[src/rtl/gl_triangle_assembler.sv]
// Triangle-list assembler: stages vertices in groups of three, queues the triangles in a small FIFO,
// and presents the FIFO head to the rasterizer, holding it stable for the whole raster pass.
module gl_triangle_assembler #(
    parameter int unsigned DEPTH = 4,
    parameter int unsigned VW    = 96
) (
    input  logic                   clk,
    input  logic                   rst,
    input  logic                   vtx_valid,
    output logic                   vtx_ready,
    input  logic [VW-1:0]          vtx_data,
    input  logic                   prim_flush,
    output logic                   fifo_ready,
    output logic [VW-1:0]          fifo_out1,
    output logic [VW-1:0]          fifo_out2,
    output logic [VW-1:0]          fifo_out3,
    input  logic                   raster_ready,
    output logic [$clog2(DEPTH):0] tri_count,
    output logic [1:0]             vtx_pending
);
    localparam int unsigned AW = $clog2(DEPTH);
    localparam int unsigned CW = AW + 1;

    typedef enum logic [1:0] {
        IDLE    = 2'd0,
        PRESENT = 2'd1,
        BUSY    = 2'd2
    } state_t;

    state_t          state_q, state_d;
    logic [3*VW-1:0] mem_q [DEPTH];
    logic [AW-1:0]   wr_ptr_q, rd_ptr_q;
    logic [CW-1:0]   count_q, count_d;
    logic [1:0]      pend_q, pend_d;
    logic [VW-1:0]   slot0_q, slot1_q;
    logic [3*VW-1:0] out_q;
    logic            rr_q;
    logic            full, empty, done, pop, accept, push, latch;

    always_comb begin
        full      = (count_q == CW'(DEPTH));
        empty     = (count_q == '0);
        done      = (state_q == BUSY) && raster_ready && !rr_q;
        pop       = done;
        // A pop frees a slot in the same cycle, so a third vertex may land even at full.
        vtx_ready = !rst && !prim_flush && ((pend_q != 2'd2) || !full || pop);
        accept    = vtx_valid && vtx_ready;
        push      = accept && (pend_q == 2'd2);
        latch     = (state_q == IDLE) && !empty;
    end

    always_comb begin
        count_d = count_q;
        case ({push, pop})
            2'b10:   count_d = count_q + 1'b1;
            2'b01:   count_d = count_q - 1'b1;
            default: count_d = count_q;
        endcase
        pend_d = pend_q;
        if (prim_flush) begin
            pend_d = '0;
        end else if (accept) begin
            pend_d = (pend_q == 2'd2) ? 2'd0 : pend_q + 2'd1;
        end
    end

    always_ff @(posedge clk) begin
        if (rst) begin
            state_q <= IDLE;
        end else begin
            state_q <= state_d;
        end
    end

    always_comb begin
        state_d = state_q;
        case (state_q)
            IDLE:    if (!empty) state_d = PRESENT;
            PRESENT: state_d = BUSY;
            BUSY:    if (done) state_d = IDLE;
            default: state_d = IDLE;
        endcase
    end

    always_comb begin
        fifo_ready  = (state_q == PRESENT);
        fifo_out1   = out_q[3*VW-1 -: VW];
        fifo_out2   = out_q[2*VW-1 -: VW];
        fifo_out3   = out_q[VW-1:0];
        tri_count   = count_q;
        vtx_pending = pend_q;
    end

    always_ff @(posedge clk) begin
        if (rst) begin
            count_q  <= '0;
            wr_ptr_q <= '0;
            rd_ptr_q <= '0;
            pend_q   <= '0;
            slot0_q  <= '0;
            slot1_q  <= '0;
            out_q    <= '0;
            rr_q     <= 1'b0;
        end else begin
            count_q <= count_d;
            pend_q  <= pend_d;
            rr_q    <= raster_ready;
            if (push) wr_ptr_q <= wr_ptr_q + 1'b1;
            if (pop) rd_ptr_q <= rd_ptr_q + 1'b1;
            if (latch) out_q <= mem_q[rd_ptr_q];
            if (accept && pend_q == 2'd0) slot0_q <= vtx_data;
            if (accept && pend_q == 2'd1) slot1_q <= vtx_data;
        end
    end

    always_ff @(posedge clk) begin
        if (push) mem_q[wr_ptr_q] <= {slot0_q, slot1_q, vtx_data};
    end
endmodule

[config.mk]
export PLATFORM = asap7
export DESIGN_NAME = gl_triangle_assembler
export DESIGN_NICKNAME = d
export VERILOG_FILES = /design/src/rtl/gl_triangle_assembler.sv
export SDC_FILE = /design/constraint.sdc
export NUM_CORES = 2
export LEC_CHECK = 0
export ABC_AREA = 0
export BUFFER_PORTS_ARGS = -buffer_cell BUFx2_ASAP7_75t_R
export CAP_MARGIN = 30
export CORE_MARGIN = 1.2
export CORE_UTILIZATION = 56
export CORNER = WC
export DETAILED_ROUTE_END_ITERATION = 8
export GPL_ROUTABILITY_DRIVEN = 0
export PLACE_DENSITY = 0.88
export SKIP_CTS_REPAIR_TIMING = 1
export SLEW_MARGIN = 20
export SYNTH_ARGS = -nofsm -noshare
export SYNTH_HDL_FRONTEND = slang
export SYNTH_SLANG_ARGS = --single-unit
[constraint.sdc]
# times in ps, capacitances in fF
create_clock -name clk -period 434 [get_ports clk]
set_clock_uncertainty 5 [all_clocks]
set_input_delay 21.7 -clock clk [delete_from_list [all_inputs] [get_ports clk]]
set_output_delay 21.7 -clock clk [all_outputs]
set_load 10 [all_outputs]
==> impl_metrics.toml <==
[critical_path]
cp-startpoint = "state_q[1]$_SDFFE_PP0P_"
cp_slowest_stage_delay_ps = 92
worst_setup_path_start_kind = "flip-flop"
r2r_slack_ps = -63
path_class = "flip-flop to flip-flop"
critPathRequiredTime_ps = 553
crit_arrival_ps = 615
reg2reg_depth = 7
critical_path.max_fanout = 55
reg2reg_from = "state_q[1]$_SDFFE_PP0P_"
end_kind = "flip-flop"
slowest_stage = "DFFHQNx1"
r2r_end = "mem_q[0][37]$_DFFE_PP_"
worstSetupEndpoint = "mem_q[0][37]$_DFFE_PP_"
crit_chain = "INVx1 -> AND4x2 -> BUFx2 -> OA31x2 -> BUFx6f -> NOR2x1 -> AO21x1"

[clock_network]
clk_latency_ps = 142
cts-root-buf = "BUFx16f"
clkTransAtPathRegs_ps = 25
cts_inserted_buffers = 88
cts_num_sinks = 1644
tritoncts = "built"
clock_path_buffers = 3
htreeDepth = 3

[floorplanning]
dieArea_um2 = 2086
core_area_um2 = 1855
dieWidth_um = 45.67
placementRows = 159
initial_utilization = 0.5653
die_h_um = 45.67
ios = 396

[sta]
hold_violations = 0
max_freq_ghz = 2.013
tightest_slew_ps = 251.8
maxSlewHeadroom = 0.2132
rsz0062_at_grt = "true"
finalWorstSetupSlack_ps = -62.71
fin_crit_ps = 496.7
final-setup-viol-count = 1476
min_period_over_period = 1.144
slew_violations = 0

[global_routing]
grt_overflow = 0
grt-busiest-layer = "M2"
grt_pass1_vias = 63185
grt_max_degree = 90
grt_first_pass_wirelength_um = 36160
grtUsagem2 = 0.3077
grtUsagem3 = 0.2789
grt_use_total = 0.1350
grtUsagem4 = 0.03704

[placement]
post_dp_cell_area_um2 = 1058
dp_hpwl_um = 17200
numPortBuffers = 395

[synthesis]
ys_seq_area_frac = 0.4572
synth_area_leader_cell = "DFFHQNx1"
synth-main-ff-cell = "DFFHQNx1"
async_flop_share = 0
synthTopCellsByArea = "DFFHQNx1 46%, OA211x2 12%, NAND2x1 8.2%"
ys_types = 27
ys_ff_latch = 1644
yosysWarnings = 1
synth_nets = 8227
syn_area_per_cell_um2 = 0.1290
syn-instance-count = 8126
syn-cell-area_um2 = 1048
yosys.area.top_type_share = 0.4572

[power]
seqPwrFrac = 0.508
leakagePower_nw = 17750
swShare = 0.1961
p_int_mw = 5.673
power_density_nw_per_um2 = 6131
pwr-share-comb = 0.024
total_power_mw = 7.078
irDropWorstVdd_mv = 5.301
p_switching_mw = 1.388
power_frac_clock = 0.468

[final_layout]
nets = 8425
drive_gt1_frac = 0.3928
register_area_um2 = 479.4
post-route-util = 0.6225
multi_input_area_um2 = 448.7
syn_to_final_growth_pct = 10.11
n_antenna_cell = 0
fin_area_um2 = 1154
nFillCells = 7328

[status]
status = "finished, violations left"
violations = "negative setup slack"

[route]
antenna_left = 0
wl_per_cell_um = 2.951
first_pass_iters = 5
wirelength_um = 25960
drt_iter0_drc = 2064
drc_errors = 0
viasPerCell = 8.386
num_vias = 73767

[min_path]
min_path_type = "input pin to flip-flop"
hp-start = "vtx_data[51]"

[job]
drv_cap = 0
==> final cells by class <==
type	instances	area share
Tap cell	398	0.01005
Inverter	877	0.03340
Timing Repair Buffer	1229	0.1064
Clock buffer	138	0.04265
Clock inverter	26	0.003460
Multi-Input combinational cell	4484	0.3887
Sequential cell	1644	0.4153
==> per-layer routing <==
metal | vias up | part of all wire | routed length, um
M6 | 8 | 0.00092 | 24
M3 | 6312 | 0.50 | 12990
M4 | 676 | 0.16 | 4102
M2 | 39993 | 0.31 | 7969
M5 | 24 | 0.033 | 864
M1 | 26754 | - | -
M7 | - | 0.00027 | 7
==> cells in the final DEF, fill, tap and decap left out, types with 2 or more instances in the layout <==
| cell type | Yosys | final |
|---|---|---|
| OR2x2 | 3 | 3 |
| BUFx10 | 0 | 20 |
| OAI21x1 | 95 | 95 |
| OA211x2 | 1059 | 1059 |
| AOI211x1 | 3 | 3 |
| NAND2x1 | 981 | 980 |
| NOR2x1 | 153 | 152 |
| AOI21x1 | 565 | 565 |
| INVx3 | 0 | 8 |
| XNOR2x2 | 4 | 4 |
| BUFx3 | 39 | 73 |
| OR3x1 | 296 | 295 |
| NAND2x2 | 1 | 2 |
| BUFx5 | 0 | 16 |
| AND2x2 | 517 | 516 |
| BUFx6f | 0 | 205 |
| INVx1 | 876 | 872 |
| AND3x1 | 199 | 199 |
| CKINVDCx12 | 0 | 3 |
| OA21x2 | 305 | 305 |
| BUFx24 | 0 | 95 |
| BUFx12f | 0 | 75 |
| BUFx4f | 1 | 20 |
| INVx8 | 0 | 4 |
| BUFx4 | 0 | 12 |
| AND4x1 | 3 | 2 |
| OR5x1 | 3 | 3 |
| DFFHQNx3 | 0 | 2 |
| DFFHQNx1 | 1644 | 1642 |
| AO21x1 | 289 | 289 |
| AO211x2 | 3 | 3 |
| INVx4 | 0 | 4 |
| INVx5 | 0 | 9 |
| BUFx2 | 1081 | 838 |
| BUFx16f | 0 | 12 |
==> power by group through the flow <==
stage | Clock (mW) | Combinational (mW) | Sequential (mW)
2_1_floorplan | 0 | 0.0947 | 3.71
3_3_place_gp | 0 | 0.129 | 3.71
3_5_place_dp | 0 | 0.131 | 3.71
4_1_cts | 3.29 | 0.131 | 3.60
5_1_grt | 3.39 | 0.179 | 3.59
6_report | 3.31 | 0.173 | 3.60
==> how the worst min path moves through the flow <==
stage,endpoint,slack (ps),cells past startpoint
after detailed placement,rr_q$_SDFF_PP0_,64,2
final,mem_q[0][51]$_DFFE_PP_,4,5
after global routing,mem_q[3][12]$_DFFE_PP_,0.1,5
after floorplan,rr_q$_SDFF_PP0_,28,1
after global placement,rr_q$_SDFF_PP0_,62,2
after CTS,rr_q$_SDFF_PP0_,-96,2
==> synthesized netlist by cell type, types with 2 or more instances <==
| cell type | number |
|---|---|
| DFFHQNx1 | 1644 |
| BUFx2 | 1081 |
| OA211x2 | 1059 |
| NAND2x1 | 981 |
| INVx1 | 876 |
| AOI21x1 | 565 |
| AND2x2 | 517 |
| OA21x2 | 305 |
| OR3x1 | 296 |
| AO21x1 | 289 |
| AND3x1 | 199 |
| NOR2x1 | 153 |
| OAI21x1 | 95 |
| BUFx3 | 39 |
| XNOR2x2 | 4 |
| AND4x1 | 3 |
| AO211x2 | 3 |
| AOI211x1 | 3 |
| OR2x2 | 3 |
| OR5x1 | 3 |
| AND5x1 | 2 |
==> registers in the layout, summed over array words and instances (netlist names) <==
name	flops
slot1_q	96
tri_count	3
mem_q	1152
state_q	2
wr_ptr_q	2
vtx_pending	2
rd_ptr_q	2
rr_q	1
slot0_q	96
out_q	288
==> worst max-delay path, delay by kind of cell (launching register included) <==
family	cells	cell delay, ps
buffers and inverters	3	131
DFF	1	92
and+or+nand+nor	2	114
AOI/OAI and AO/OA	2	104
==> metrics by stage <==
stage          cells  setup TNS, ps  hold WS [ps]  setup slack (ps)
2_1_floorplan   8126         -13562         27.65            -26.77
3_5_place_dp    8235          -5069         63.56            -19.99
6_report        8796         -44344         3.912            -62.71
5_1_grt         8796         -52303        0.1208            -70.52
3_3_place_gp    8235          -4363         62.07            -19.28
4_1_cts         8399         -14851        -96.45            -127.6
==> logic make-up (layout without fill, tap and decap cells) <==
group                     Yosys count  after routing  synth area share
AOI/OAI and AO/OA                2321           2321            0.2466
xor gates and xnor gates            4              4         0.0006119
buffers and inverters            1998           2270            0.1151
DFF                              1644           1644            0.4572
and+or+nand+nor                  2159           2159            0.1804
Note: power is estimated with default switching activity, not from simulation.
